**src/rtl/cla_pipe_adder.sv**
```systemverilog
// Pipelined carry-look-ahead adder/subtractor.
// Each pipeline stage resolves one CHUNK-wide slice with a flattened
// generate/propagate look-ahead. It forwards the untouched upper operand
// slices, the finished lower sum slices and its chunk carry to the next stage.
// The last stage register is the output register. The whole pipe advances
// as one unit whenever the output register is empty or is being drained.
module cla_pipe_adder #(
  parameter int WIDTH = 16,
  parameter int CHUNK = 4
) (
  input  logic             clk,
  input  logic             rst_n,
  input  logic             in_valid,
  output logic             in_ready,
  input  logic [WIDTH-1:0] in1,
  input  logic [WIDTH-1:0] in2,
  input  logic             c_in,
  input  logic             sub,
  output logic             out_valid,
  input  logic             out_ready,
  output logic [WIDTH-1:0] sum,
  output logic             c_out,
  output logic             ovf
);
  localparam int NSTAGE = WIDTH / CHUNK;

  logic advance;

  // Look-ahead carries for one chunk. Every carry is built directly from the
  // generate/propagate terms and the chunk carry-in. No carry depends on the
  // carry of the neighbouring bit, so there is no ripple.
  function automatic logic [CHUNK:0] lookahead(input logic [CHUNK-1:0] gen,
                                               input logic [CHUNK-1:0] prop,
                                               input logic             cin);
    logic [CHUNK:0] cy;
    logic           term;
    cy    = '0;
    cy[0] = cin;
    for (int i = 0; i < CHUNK; i++) begin
      term = cin;
      for (int j = 0; j <= i; j++) term = term & prop[j];
      cy[i+1] = term;
      for (int j = 0; j <= i; j++) begin
        term = gen[j];
        for (int k = j + 1; k <= i; k++) term = term & prop[k];
        cy[i+1] = cy[i+1] | term;
      end
    end
    return cy;
  endfunction

  generate
    for (genvar gi = 0; gi < NSTAGE; gi++) begin : stg
      // Operand bits still unprocessed when they reach this stage.
      localparam int REM = WIDTH - gi * CHUNK;

      logic                      v_in;
      logic [REM-1:0]            a_in;
      logic [REM-1:0]            b_in;
      logic                      cy_in;
      logic [CHUNK-1:0]          g;
      logic [CHUNK-1:0]          p;
      logic [CHUNK:0]            c;
      logic [CHUNK-1:0]          s_chunk;
      logic [(gi+1)*CHUNK-1:0]   s_next;
      logic                      v_reg;
      logic                      cy_reg;
      logic [(gi+1)*CHUNK-1:0]   s_reg;

      if (gi == 0) begin : head
        // The subtrahend is inverted once on entry. The +1 of the two's
        // complement enters as the stage 0 carry.
        assign v_in   = in_valid;
        assign a_in   = in1;
        assign b_in   = sub ? ~in2 : in2;
        assign cy_in  = sub | c_in;
        assign s_next = s_chunk;
      end else begin : body
        assign v_in   = stg[gi-1].v_reg;
        assign a_in   = stg[gi-1].fwd.a_reg;
        assign b_in   = stg[gi-1].fwd.b_reg;
        assign cy_in  = stg[gi-1].cy_reg;
        assign s_next = {s_chunk, stg[gi-1].s_reg};
      end

      assign g       = a_in[CHUNK-1:0] & b_in[CHUNK-1:0];
      assign p       = a_in[CHUNK-1:0] ^ b_in[CHUNK-1:0];
      assign c       = lookahead(g, p, cy_in);
      assign s_chunk = p ^ c[CHUNK-1:0];

      // Stage control and result register: valid bit, chunk carry-out and
      // the sum bits completed so far.
      always_ff @(posedge clk or negedge rst_n) begin
        if (!rst_n) begin
          v_reg  <= 1'b0;
          cy_reg <= 1'b0;
          s_reg  <= '0;
        end else if (advance) begin
          v_reg  <= v_in;
          cy_reg <= c[CHUNK];
          s_reg  <= s_next;
        end
      end

      if (gi < NSTAGE - 1) begin : fwd
        logic [REM-CHUNK-1:0] a_reg;
        logic [REM-CHUNK-1:0] b_reg;

        // Carry the unprocessed upper operand slices to the next stage.
        // The operand sign bits ride along here for the final overflow test.
        always_ff @(posedge clk or negedge rst_n) begin
          if (!rst_n) begin
            a_reg <= '0;
            b_reg <= '0;
          end else if (advance) begin
            a_reg <= a_in[REM-1:CHUNK];
            b_reg <= b_in[REM-1:CHUNK];
          end
        end
      end

      if (gi == NSTAGE - 1) begin : tail
        logic ovf_reg;

        // Signed overflow: the carry into the MSB differs from the carry
        // out of the MSB.
        always_ff @(posedge clk or negedge rst_n) begin
          if (!rst_n) begin
            ovf_reg <= 1'b0;
          end else if (advance) begin
            ovf_reg <= c[CHUNK] ^ c[CHUNK-1];
          end
        end
      end
    end
  endgenerate

  assign out_valid = stg[NSTAGE-1].v_reg;
  assign sum       = stg[NSTAGE-1].s_reg;
  assign c_out     = stg[NSTAGE-1].cy_reg;
  assign ovf       = stg[NSTAGE-1].tail.ovf_reg;

  assign advance   = !out_valid || out_ready;
  assign in_ready  = advance;

endmodule

```
**config.mk**
```make
export PLATFORM = asap7
export DESIGN_NAME = cla_pipe_adder
export DESIGN_NICKNAME = d
export VERILOG_FILES = /design/src/rtl/cla_pipe_adder.sv
export SDC_FILE = /design/constraint.sdc
export NUM_CORES = 1
export LEC_CHECK = 0
export BUFFER_PORTS_ARGS = -buffer_cell BUFx2_ASAP7_75t_R
export CAP_MARGIN = 10
export CORE_MARGIN = 1
export CORE_UTILIZATION = 59
export CORNER = WC
export DETAILED_ROUTE_END_ITERATION = 12
export PLACE_DENSITY = 0.83
export SETUP_SLACK_MARGIN = 5.0
export SYNTH_ARGS = -nofsm -noshare
export SYNTH_HDL_FRONTEND = slang
export SYNTH_SLANG_ARGS = --single-unit
```
**constraint.sdc**
```tcl
# times in ps, capacitances in fF
create_clock -name clk -period 515 [get_ports clk]
set_input_delay 0 -clock clk [delete_from_list [all_inputs] [get_ports clk]]
set_output_delay 0 -clock clk [all_outputs]
set_load 0.5 [all_outputs]
```
== Yosys cells after proc, flatten, opt, wreduce, memory -nomap -nowiden ==
Cells that the tools add are included.

* Bits in registers: 97
* Logic and storage cells: 117
* Input bits: 38
* Output and inout port bits: 20

* Bitwise logic cells: 95
* Reductions and logical operators: 2
* Muxes and demuxes: 1

{| class="wikitable"
|+ Operators by type and width
! cell !! count
|-
| OR 1 bit || 41
|-
| AND 1 bit || 40
|-
| bitwise XOR 4 bit || 8
|-
| AND 4 bit || 4
|-
| two-way mux 16 bit || 1
|-
| inverter 16 bit || 1
|-
| zero test 1 bit || 1
|-
| logical OR 1 bit || 1
|-
| bitwise XOR 1 bit || 1
|}

== Logic depth before layout (Yosys ltp) ==
Gate-level depths: netlist of run 1.

* Depth after elaboration: 11
* Mapped depth: 11
* Mapped depth without buffers: 10

== Worst setup path after synthesis of run 1 ==
Ideal clock, no wire load.

* Path kind: input -> register
* Start point: input port sub
* End point: register stg[0].s_reg[3]
* Required time: 480.2 ps
* Library setup time: 34.8 ps
* Cell stages on the path: 11
* Slack: 41.2 ps
* Data arrival time: 439.1 ps
* Buffers on the path: 2
* Cell sequence: BUFx3 -> BUFx2 -> XOR2x2 -> FAx1 -> INVx1 -> FAx1 -> INVx1 -> FAx1 -> FAx1 -> OA21x2 -> AO21x1

* Word-level cells in the longest chain between the ends: 9
* Elaborated cells on any way between the ends: 14
* Those cells by class: 1 x mux; 13 x bitwise

{| class="wikitable"
|+ RTL lines
! element !! line !! RTL
|-
| from (decl) || 18 || <nowiki>input logic sub,</nowiki>
|-
| two-way mux 16 bit || 75 || <nowiki>assign b_in = sub ? ~in2 : in2;</nowiki>
|-
| bitwise XOR 4 bit || 87 || <nowiki>assign p = a_in[CHUNK-1:0] ^ b_in[CHUNK-1:0];</nowiki>
|-
| AND 1 bit (3 in series) || 41 || <nowiki>for (int j = 0; j <= i; j++) term = term & prop[j];</nowiki>
|-
| OR 1 bit (3 in series) || 46 || <nowiki>cy[i+1] = cy[i+1] | term;</nowiki>
|-
| bitwise XOR 4 bit (*) || 89 || <nowiki>assign s_chunk = p ^ c[CHUNK-1:0];</nowiki>
|-
| named net stg[0].s_chunk[3] || 64 || <nowiki>logic [CHUNK-1:0] s_chunk;</nowiki>
|-
| to (signal assigned) || 101 || <nowiki>s_reg <= s_next;</nowiki>
|-
| to (decl) || 68 || <nowiki>logic [(gi+1)*CHUNK-1:0] s_reg;</nowiki>
|}

Mark *: on every way through the listed nets, which the timed path passes. The rest lies on a longest branch.
A chain may end at the register's enable or synchronous reset.

== Final worst setup path of run 1 ==
* Start point: register stg[2].fwd.a_reg[0]
* End point: register stg[3].s_reg[15] (netlist: sum[15])

* Word-level cells in the longest chain between the ends: 8
* Elaborated cells on any way between the ends: 11
* Those cells by class: 11 x bitwise

{| class="wikitable"
|+ RTL lines
! element !! line !! RTL
|-
| from (decl) || 106 || <nowiki>logic [REM-CHUNK-1:0] a_reg;</nowiki>
|-
| from (signal assigned) || 116 || <nowiki>a_reg <= a_in[REM-1:CHUNK];</nowiki>
|-
| bitwise XOR 4 bit || 87 ||
|-
| AND 1 bit (3 in series) || 41 ||
|-
| OR 1 bit (*) (3 in series) || 46 ||
|-
| bitwise XOR 4 bit (*) || 89 ||
|-
| to (signal assigned) || 101 ||
|-
| to (decl) || 68 ||
|}

Every way passes the cells marked *; elsewhere a longest branch is shown, timed or not.

==> results of run 1 <==
[layer usage]
| layer | track usage | wire (um) |
|---|---|---|
| M2 | 0.222 | 400 |
| M3 | 0.191 | 625 |
| M4 | 0.0267 | 136 |
| M5 | 0.0276 | 42 |
| M6 | 0 | 0 |
| M7 | 0 | 0 |
[Yosys cell counts]
cell type | count | area share
AO21x1 | 15 | 0.019
AOI21x1 | 33 | 0.056
BUFx2 | 17 | 0.018
BUFx3 | 14 | 0.018
BUFx4f | 2 | 0.0034
DFFASRHQNx1 | 97 | 0.53
FAx1 | 16 | 0.047
INVx1 | 68 | 0.043
INVx3 | 1 | 0.0011
NAND2x1 | 1 | 0.0013
NOR2x2 | 1 | 0.0021
OA21x2 | 83 | 0.12
OAI21x1 | 48 | 0.081
OR2x2 | 1 | 0.0013
OR3x1 | 13 | 0.016
TIEHIx1 | 1 | 0.00063
XNOR2x2 | 14 | 0.032
XOR2x2 | 3 | 0.0069
[path summary, 6_finish.rpt]
check | from | endpoint | slack [ps] | depth (start not counted)
worst max-delay path | stg[2].fwd.a_reg[0]$_DFFE_PN0P_ | sum[15]$_DFFE_PN0P_ | 17 | 10
worst min-delay path | in1[10] | stg[0].fwd.a_reg[6]$_DFFE_PN0P_ | 3 | 5
worst max register to register | stg[2].fwd.a_reg[0]$_DFFE_PN0P_ | sum[15]$_DFFE_PN0P_ | 17 | 10
worst min register to register | stg[2].v_reg$_DFFE_PN0P_ | out_valid$_DFFE_PN0P_ | 83 | 1
max in group asynchronous | rst_n | sum[9]$_DFFE_PN0P_ | 441 | 5
min in group asynchronous | rst_n | stg[2].s_reg[8]$_DFFE_PN0P_ | 18 | 5
[critical path: stages, from the launching register on]
cell	delay (ps)
DFFASRHQNx1	92
INVx2	20
FAx1	35
INVx1	27
FAx1	34
INVx1	29
FAx1	43
INVx1	31
FAx1	99
OAI21x1	21
OA21x2	40
[repair_timing]
action                     4_1_cts  5_1_grt
hold buffers                    77        2
hold endpoints to repair        98        2
setup endpoints to repair        0        2
setup buffers                    0        2
[stage by stage]
stage	area, sq um	worst slack (ps)	setup TNS [ps]
final	85.7	17.3	0
after global routing	85.7	-2.62	-2.62
after CTS	85.4	13.4	0
after detailed placement	77.9	19.2	0
after global placement	77.9	31.8	0
after floorplan	73.4	41.2	0
[final cells by class]
cell class,count,share of cell area
inverters,69,0.0357
clock buffers,15,0.0209
repair buffers,144,0.127
flip-flops and latches,97,0.429
well taps,78,0.0265
multi-input cells,228,0.311
tie cells,97,0.0495
clock inverters,1,0.000850
[logic make-up (layout without fill, tap and decap cells)]
kind of cell | Yosys count | after routing | share of synthesized area
AND/OR/NAND/NOR | 16 | 16 | 0.0211
adder cells (fa/ha/maj) | 16 | 16 | 0.0472
buffers and inverters | 102 | 229 | 0.0830
XOR/XNOR | 17 | 17 | 0.0394
other | 1 | 97 | 0.000632
flip-flops | 97 | 97 | 0.531
AO/OA/AOI/OAI | 179 | 179 | 0.278
[power groups by stage]
stage	logic, uW	registers, uW	clock network, uW
after CTS	349	334	104
final	352	334	104
after global placement	333	338	0
after detailed placement	339	339	0
after global routing	374	339	109
after floorplan	299	332	0
==> metrics.md, run 1 <==
| Metric | Value |
|---|---|
| Setup CP Type | reg -> reg |
| Synth cell types | 18 |
| Detail Route Antenna Nets | 0 |
| Routed WL | 1200 um |
| Avg Cell Area, Syn | 0.162 sq um |
| Worst hold-check path type | in -> reg |
| Min cycle time layout | 498 ps |
| Site Rows | 39 |
| Number of port buffers | 57 |
| Ports | 58 |
| Clock Power Share | 0.131 |
| Maximum buffer depth of the clock tree | 2 |
| Slew @ Worst Pin | 268 ps |
| Clock tree sinks | 97 |
| Combinational share of power | 0.446 |
| Slew headroom | 0.163 |
| Fillers | 508 |
| # DRC | 0 |
| Largest net degree at the start of global routing | 98 |
| Critical Path AT | 564 ps |
| Drt pass-1 iters | 3 |
| Die Ht | 12.8 um |
| GP Congestion | 0.534 |
| Sequential share of the synthesized area | 0.531 |
| Max-slew violation count | 0 |
| Ant diodes | 0 |
| Sw frac | 0.349 |
| Net Switching | 276 uW |
| Core area | 114 sq um |
| Worst-Skew Late Latency | 96 ps |
| CP startpoint kind | flop |
| First DRT Iteration DRCs | 208 |
| Post-synthesis cell area | 69.2 sq um |
| Setup violations, final | 0 |
| CTS tree | done |
| Dpl cells | 632 |
| P_int | 514 uW |
| Synth Warn # | 1 |
| Critical path peak fanout | 2 |
| Tot Pwr | 790 uW |
| Reg power frac | 0.423 |
| Most frequent cells in the layout | BUFx2, DFFASRHQNx1, TIEHIx1 |
| FF+latch area | 36.8 sq um |
| Final #Nets | 700 |
| Worst VDD drop | 4890 uV |
| Gr ovfl total | 0 |
| Clk root buf | BUFx4 |
| Number of synthesized register bits | 97 |
| Final cell count without fillers | 729 |
| Detail Placement HPWL | 736 um |
| Run status | finished clean |
| CP endpoint kind | flop |
| CTS Buf Count | 9 |
| CTS H-Tree Depth | 3 |
| LEAKAGE | 0.710 uW |
| Total global-route track usage | 0.0947 |
| Starting Density | 0.609 |
| Post-DR wirelength/cell | 1.65 um |
| First-pass GRT wire length | 2050 um |
| Area of the multi-input gates | 26.7 sq um |
| Die area | 165 sq um |
| WHS | 2.86 ps |
| Reg clk slew, reported paths | 40 ps |
| Die Wd | 12.8 um |
| Vias in the first global route | 4327 |
| Post-route clock period utilization | 0.966 |
| Mapped Cells | 428 |
| Post-layout util | 0.754 |
| Hold Vio Cnt, Final | 0 |
| Commonest non-fill, non-tap cell in the layout | BUFx2 |
| RSZ-0062 raised after global routing | true |
| Skew final | 7.95 ps |
| F_max | 2010 MHz |
| Area delta synth->final | 23.8% |
| Via count | 4655 |
| Worst Path Required | 581 ps |
| Vias per cell | 6.39 |
| Pwr/cell area | 9220 nW/um^2 |
| Max-cap viol count | 0 |
| Proportion of layout cells with a drive suffix above 1 | 0.406 |
(Power assumes the default switching activity.)
==> inputs of run 2 (changes only) <==
--- a/config.mk
+++ b/config.mk
@@ -5,13 +5,14 @@
 export SDC_FILE = /design/constraint.sdc
 export NUM_CORES = 1
 export LEC_CHECK = 0
+export ABC_AREA = 1
 export BUFFER_PORTS_ARGS = -buffer_cell BUFx2_ASAP7_75t_R
 export CAP_MARGIN = 10
 export CORE_MARGIN = 1
 export CORE_UTILIZATION = 59
 export CORNER = WC
 export DETAILED_ROUTE_END_ITERATION = 12
-export PLACE_DENSITY = 0.83
+export PLACE_DENSITY = 0.82
 export SETUP_SLACK_MARGIN = 5.0
 export SYNTH_ARGS = -nofsm -noshare
 export SYNTH_HDL_FRONTEND = slang
==> metrics.md, run 2 <==
| Metric | Value |
|---|---|
| # DRC | 0 (unchanged) |
| Total global-route track usage | 0.0906 (-0.00406) |
| Min cycle time layout | 495 ps (-2.33 ps) |
| Run status | finished clean |
| List of most frequent post-synthesis cells | OAI21x1, INVx1, DFFASRHQNx1 |
| Largest area contributor in the netlist | DFFASRHQNx1 |
| CTS Buf Count | 9 (unchanged) |
| Crit path max-delay cell type | DFFASRHQNx1 |
| Detail Placement HPWL | 711 um (-3.5%) |
| Vias per cell | 5.63 (-12%) |
| Async set-reset flop share out of synthesis | 1.00 (unchanged) |
| Sequential share of the synthesized area | 0.515 (-0.0157) |
| Critical Path AT | 554 ps (-10 ps) |
| Starting Density | 0.603 (-0.00613) |
| Hold Vio Cnt, Final | 0 (unchanged) |
| Post-route clock period utilization | 0.962 (-0.00452) |
| Synth cell types | 16 (-2) |
| Most frequent cells in the layout | BUFx2, OAI21x1, INVx1 |
| Ant diodes | 0 (unchanged) |
| Avg Cell Area, Syn | 0.159 sq um (-2.0%) |
| Cell Area, Placed | 78.9 sq um (+1.4%) |
| GP Congestion | 0.525 (-1.6%) |
| Crit path largest cell delay | 94 ps (-4 ps) |
| Drt pass-1 iters | 3 (unchanged) |
| Setup violations, final | 0 (unchanged) |
| Setup CP Type | reg -> reg |
| Area delta synth->final | 24.4% |
| Design area | 88.8 sq um (+3.5%) |
| Skew final | 6.35 ps (-1.60 ps) |
| Number of port buffers | 57 (unchanged) |
| LEAKAGE | 0.722 uW (+1.7%) |
| Post-synthesis cell area | 71.4 sq um (+3.1%) |
| Max-slew violation count | 0 (unchanged) |
| Post-DR wirelength/cell | 1.43 um (-14%) |
| Gr ovfl total | 0 (unchanged) |
| Max-cap viol count | 0 (unchanged) |
| CP most frequent cell | FAx1 |
| Crit path max-delay family | adder cells |
| Worst Path Required | 574 ps (-7 ps) |
| Synth Warn # | 1 (unchanged) |
| Final #Nets | 762 (+8.9%) |
| CTS H-Tree Depth | 3 (unchanged) |
| Detail Route Antenna Nets | 0 (unchanged) |
| Clock tree sinks | 97 (unchanged) |
| Synth Flop Type | DFFASRHQNx1 |
| Maximum buffer depth of the clock tree | 2 (unchanged) |
| Routed WL | 1130 um (-6.0%) |
| Worst VDD drop | 5170 uV (+5.8%) |
| CP cell instances | INVx2 > FAx1 > INVx1 > FAx1 > INVx1 > FAx1 > INVx1 > FAx1 > XNOR2x2 > OAI21x1 |
| CP startpoint kind | flop |
| Reg clk slew, reported paths | 39 ps (about the same) |
| Most common cell in the netlist | OAI21x1 |
| Largest net degree at the start of global routing | 66 (-33%) |
| Commonest non-fill, non-tap cell in the layout | BUFx2 |
| Slew headroom | 0.245 (+0.0825) |
| Pwr/cell area | 8620 nW/um^2 (-6.5%) |
| Site Rows | 40 (+2.6%) |
| Die area | 169 sq um (+2.6%) |
| Worst hold-check path type | in -> async |
| Critical path peak fanout | 2 (unchanged) |
| Core area | 118 sq um (+4.1%) |
| Ports | 58 (unchanged) |
| Setup TNS | 0 ps (unchanged) |
| Die Wd | 13.0 um (+1.3%) |
| Mapped Cells | 450 (+5.1%) |
| Die Ht | 13.0 um (+1.3%) |
| Via count | 4468 (-4.0%) |
| Number of synthesized register bits | 97 (unchanged) |
| Clk root buf | BUFx4 |
| Yosys top cell area share | 0.515 (-0.0157) |
| First DRT Iteration DRCs | 97 (-53%) |
| Slew @ Worst Pin | 242 ps (-26.4 ps) |
| Proportion of layout cells with a drive suffix above 1 | 0.297 (-0.108) |
| CP endpoint kind | flop |
| First-pass GRT wire length | 1990 um (-3.1%) |
| Fillers | 518 (+2.0%) |
| Area contributors post-synth | DFFASRHQNx1, OAI21x1, NAND2x1, INVx1, FAx1 |
| Worst-Skew Late Latency | 95 ps (about the same) |
| CTS tree | done |
| RSZ-0062 raised after global routing | true |
| F_max | 2020 MHz (+0.47%) |
| Vias in the first global route | 4305 (-0.51%) |
| Crit path buffers/inverters | 4 (unchanged) |
run 2: path summary, 6_finish.rpt:
check	cells after the start	start	end	slack [ps]
max in group asynchronous	5	rst_n	stg[2].cy_reg$_DFFE_PN0P_	434
hold reg to reg	1	stg[1].s_reg[3]$_DFFE_PN0P_	stg[2].s_reg[3]$_DFFE_PN0P_	76
setup reg to reg	10	stg[2].fwd.a_reg[0]$_DFFE_PN0P_	ovf$_DFFE_PN0P_	20
setup / recovery	10	stg[2].fwd.a_reg[0]$_DFFE_PN0P_	ovf$_DFFE_PN0P_	20
min in group clk	5	in2[1]	stg[0].s_reg[1]$_DFFE_PN0P_	8
hold / removal	5	rst_n	sum[3]$_DFFE_PN0P_	6
run 2: cell families after synthesis:
group	Yosys count	share of synthesized area
xor gates and xnor gates	17	0.0382
AOI/OAI and AO/OA	111	0.181
buffers and inverters	124	0.115
adders and majority gates	16	0.0458
and+or+nand+nor	84	0.104
other	1	0.000613
DFF	97	0.515
run 2: final cells by class:
cell class,instances,area [sq um],area share
clock inverters,2,0.146,0.00164
repair buffers,175,13.0,0.147
inverters,100,4.43,0.0499
tie cells,97,4.24,0.0478
multi-input cells,228,26.3,0.297
well taps,80,2.33,0.0263
flip-flops and latches,97,36.8,0.414
clock buffers,14,1.49,0.0168
run 2: worst register-to-register path, delay by kind of cell (launching register included):
kind / cells / stage delay, ps
buffers and inverters: 4 / 112
flip-flops: 1 / 94
XOR/XNOR: 1 / 68
adder cells (fa/ha/maj): 4 / 169
AO/OA/AOI/OAI: 1 / 18
run 2: timing repair:
action	in CTS	in global routing
endpoints found under the hold margin	95	0
pin swaps	2	2
setup endpoints to repair	1	1
hold buffers	109	0
setup buffers	2	0
run 2: report_power, final:
part | internal (uW) | switching, uW | leakage (uW) | total, uW
registers | 283 | 43.2 | 0.230 | 326
clock network | 40.5 | 54.2 | 0.0264 | 94.7
logic | 144 | 200 | 0.466 | 344
run 2: through the flow:
stage	hold WS (ps)	cells	total power [uW]	worst slack, ps	util
global route	4.58	793	799	3.77	0.750
detailed placement	27.9	666	646	3.33	0.667
global placement	27.2	666	640	24.2	0.667
floorplan	-28.2	546	617	32.8	-
finish	5.53	793	765	19.7	0.750
CTS	4.13	793	765	6.61	0.750
run 2: per-layer routing:
| layer | wire length [um] | GRT usage | up-vias |
|---|---|---|---|
| M7 | 0 | 0 | - |
| M6 | 0 | 0 | 0 |
| M5 | 30 | 0.0257 | 0 |
| M4 | 98 | 0.0263 | 37 |
| M3 | 598 | 0.182 | 224 |
| M2 | 405 | 0.214 | 2480 |
| M1 | - | - | 1727 |
==> inputs of run 3 (changes only) <==
--- a/config.mk
+++ b/config.mk
@@ -6,7 +6,7 @@
 export NUM_CORES = 1
 export LEC_CHECK = 0
 export ABC_AREA = 1
-export BUFFER_PORTS_ARGS = -buffer_cell BUFx2_ASAP7_75t_R
+export BUFFER_PORTS_ARGS = -buffer_cell BUFx4_ASAP7_75t_R
 export CAP_MARGIN = 10
 export CORE_MARGIN = 1
 export CORE_UTILIZATION = 59
==> metrics.md, run 3 (synthesis gave the netlist of run 2 again) <==
| Metric | Value |
|---|---|
| Commonest non-fill, non-tap cell in the layout | OAI21x1 |
| Detail Route Antenna Nets | 0 (unchanged) |
| Die Wd | 13.0 um (unchanged) |
| Skew final | 6.98 ps (+0.632 ps) |
| Vias per cell | 5.61 (-0.46%) |
| Worst slack, placed | 8.93 ps (+5.60 ps) |
| Core area | 118 sq um (unchanged) |
| Run status | finished clean |
| CTS H-Tree Depth | 3 (unchanged) |
| Number of port buffers | 57 (unchanged) |
| CTS tree | done |
| Worst-Skew Late Latency | 95 ps (about the same) |
| Max-slew violation count | 0 (unchanged) |
| First DRT Iteration DRCs | 131 (+35%) |
| Ports | 58 (unchanged) |
| WL M2 | 401 um (-0.99%) |
| Setup violations, final | 0 (unchanged) |
| Hold Vio Cnt, Final | 0 (unchanged) |
| Vias in the first global route | 4510 (+4.8%) |
| CP cell instances | INVx1 > FAx1 > INVx1 > FAx1 > INVx1 > FAx1 > INVx1 > FAx1 > XNOR2x2 > OAI21x1 |
| F_max | 2000 MHz (-0.93%) |
| Fillers | 523 (+0.97%) |
| Via count | 4442 (-0.58%) |
| Reg clk slew, reported paths | 41 ps (+2 ps) |
| Post-layout util | 0.769 (+0.0191) |
| Setup TNS | 0 ps (unchanged) |
| Ant diodes | 0 (unchanged) |
| WHS | 4.67 ps (-0.857 ps) |
| Routed WL | 1160 um (+2.5%) |
| Worst VDD drop | 5610 uV (+8.5%) |
| Reg2Reg Setup Slack | 15 ps (-5 ps) |
| Proportion of layout cells with a drive suffix above 1 | 0.295 (-0.00239) |
| RSZ-0062 raised after global routing | false |
| Gr ovfl total | 0 (unchanged) |
| Min cycle time layout | 500 ps (+4.66 ps) |
| CP endpoint kind | flop |
| Die Ht | 13.0 um (unchanged) |
| Post-route clock period utilization | 0.971 (+0.00905) |
| Detail Placement HPWL | 742 um (+4.4%) |
| CP startpoint kind | flop |
| First-pass GRT wire length | 2030 um (+2.1%) |
| Slew @ Worst Pin | 164 ps (-77.8 ps) |
| Worst Path Required | 576 ps (+3 ps) |
| Site Rows | 40 (unchanged) |
| Worst hold-check path type | in -> async |
| Clk root buf | BUFx4 |
| Maximum buffer depth of the clock tree | 2 (unchanged) |
| Tot Pwr | 801 uW (+4.7%) |
| Crit path max-delay cell type | DFFASRHQNx1 |
| GP Congestion | 0.555 (+5.7%) |
| Total global-route track usage | 0.0923 (+0.00170) |
| Drt pass-1 iters | 3 (unchanged) |
| CTS Buf Count | 9 (unchanged) |
| DR WL M3 | 628 um (+5.0%) |
| Clock tree sinks | 97 (unchanged) |
| Most frequent cells in the layout | OAI21x1, BUFx2, INVx1 |
| Post-DR wirelength/cell | 1.46 um (+2.6%) |
| # DRC | 0 (unchanged) |
| Max-cap viol count | 0 (unchanged) |
| Setup CP Type | reg -> reg |
| Final #Nets | 761 (-0.13%) |
| Die area | 169 sq um (unchanged) |
| Critical path peak fanout | 2 (unchanged) |
| Largest net degree at the start of global routing | 65 (-1.5%) |
| LEAKAGE | 0.784 uW (+8.5%) |
| Area delta synth->final | 27.6% |
| Pwr/cell area | 8800 nW/um^2 (+2.1%) |
| Critical Path AT | 561 ps (+7 ps) |
| Starting Density | 0.603 (unchanged) |
| Final WS setup | 15.0 ps (-4.66 ps) |
| Crit path largest cell delay | 89 ps (-6 ps) |
| M4 wire length | 98 um (unchanged) |
| Slew headroom | 0.488 (+0.243) |
[run 3: changes by cell type in the layout (fill, tap and decap cells not counted)]
cell	change
INVx1	+1
BUFx5	+2
BUFx10	+5
BUFx4	+56
BUFx8	-1
BUFx3	-2
INVx5	+1
INVx2	-1
INVx3	-2
BUFx2	-61
BUFx6f	+1
[run 3: routing by layer]
layer / GRT usage / vias to the layer above / part of all wire
M1: - / 1724 / -
M4: 0.0249 / 39 / 0.084
M6: 0 / 0 / 0
M2: 0.205 / 2463 / 0.35
M7: 0 / - / 0
M5: 0.0255 / 0 / 0.028
M3: 0.197 / 216 / 0.54
[run 3: final timing paths]
| path | cells after the start | endpoint | start |
|---|---|---|---|
| max | 10 | ovf$_DFFE_PN0P_ | stg[2].fwd.a_reg[0]$_DFFE_PN0P_ |
| min | 5 | stg[0].s_reg[0]$_DFFE_PN0P_ | rst_n |
| max reg2reg | 10 | ovf$_DFFE_PN0P_ | stg[2].fwd.a_reg[0]$_DFFE_PN0P_ |
| min reg2reg | 1 | stg[2].v_reg$_DFFE_PN0P_ | stg[1].v_reg$_DFFE_PN0P_ |
| max in group asynchronous | 5 | stg[0].fwd.b_reg[8]$_DFFE_PN0P_ | rst_n |
| min in group clk | 6 | stg[0].s_reg[3]$_DFFE_PN0P_ | in2[3] |
[run 3: final cells by class]
cell class                      instances  area [sq um]  share of cell area
Clock inverter                          1         0.102             0.00112
Sequential cell                        97          36.8               0.404
Clock buffer                           15          2.11              0.0232
Multi-Input combinational cell        228          26.3               0.289
Inverter                              100          4.42              0.0485
Timing Repair Buffer                  174          14.7               0.162
Tie cell                               97          4.24              0.0466
Tap cell                               80          2.33              0.0256
[run 3: per-stage QoR]
stage / instance area, sq um / instances
after floorplan: 75.6 / 546
after global placement: 80.8 / 667
after detailed placement: 80.8 / 667
after CTS: 90.9 / 790
after global routing: 91.0 / 792
final: 91.0 / 792
[run 3: repair_timing]
action                                  4_1_cts  5_1_grt
endpoints found under the setup margin        1        2
endpoints found under the hold margin        94        0
pin swaps                                     1        2
setup buffers                                 1        2
hold buffers                                106        0
[run 3: worst max-delay path: cells and delay by family (launching register included)]
kind / cells / cell delay (ps)
fa+ha+maj: 4 / 174
buf+inv: 4 / 120
flops: 1 / 89
xor+xnor: 1 / 66
compound gates: 1 / 18
[run 3: report_power, final]
part | internal (uW) | switching, uW
clock | 62.5 | 56.4
sequential | 283 | 43.1
combinational | 156 | 200
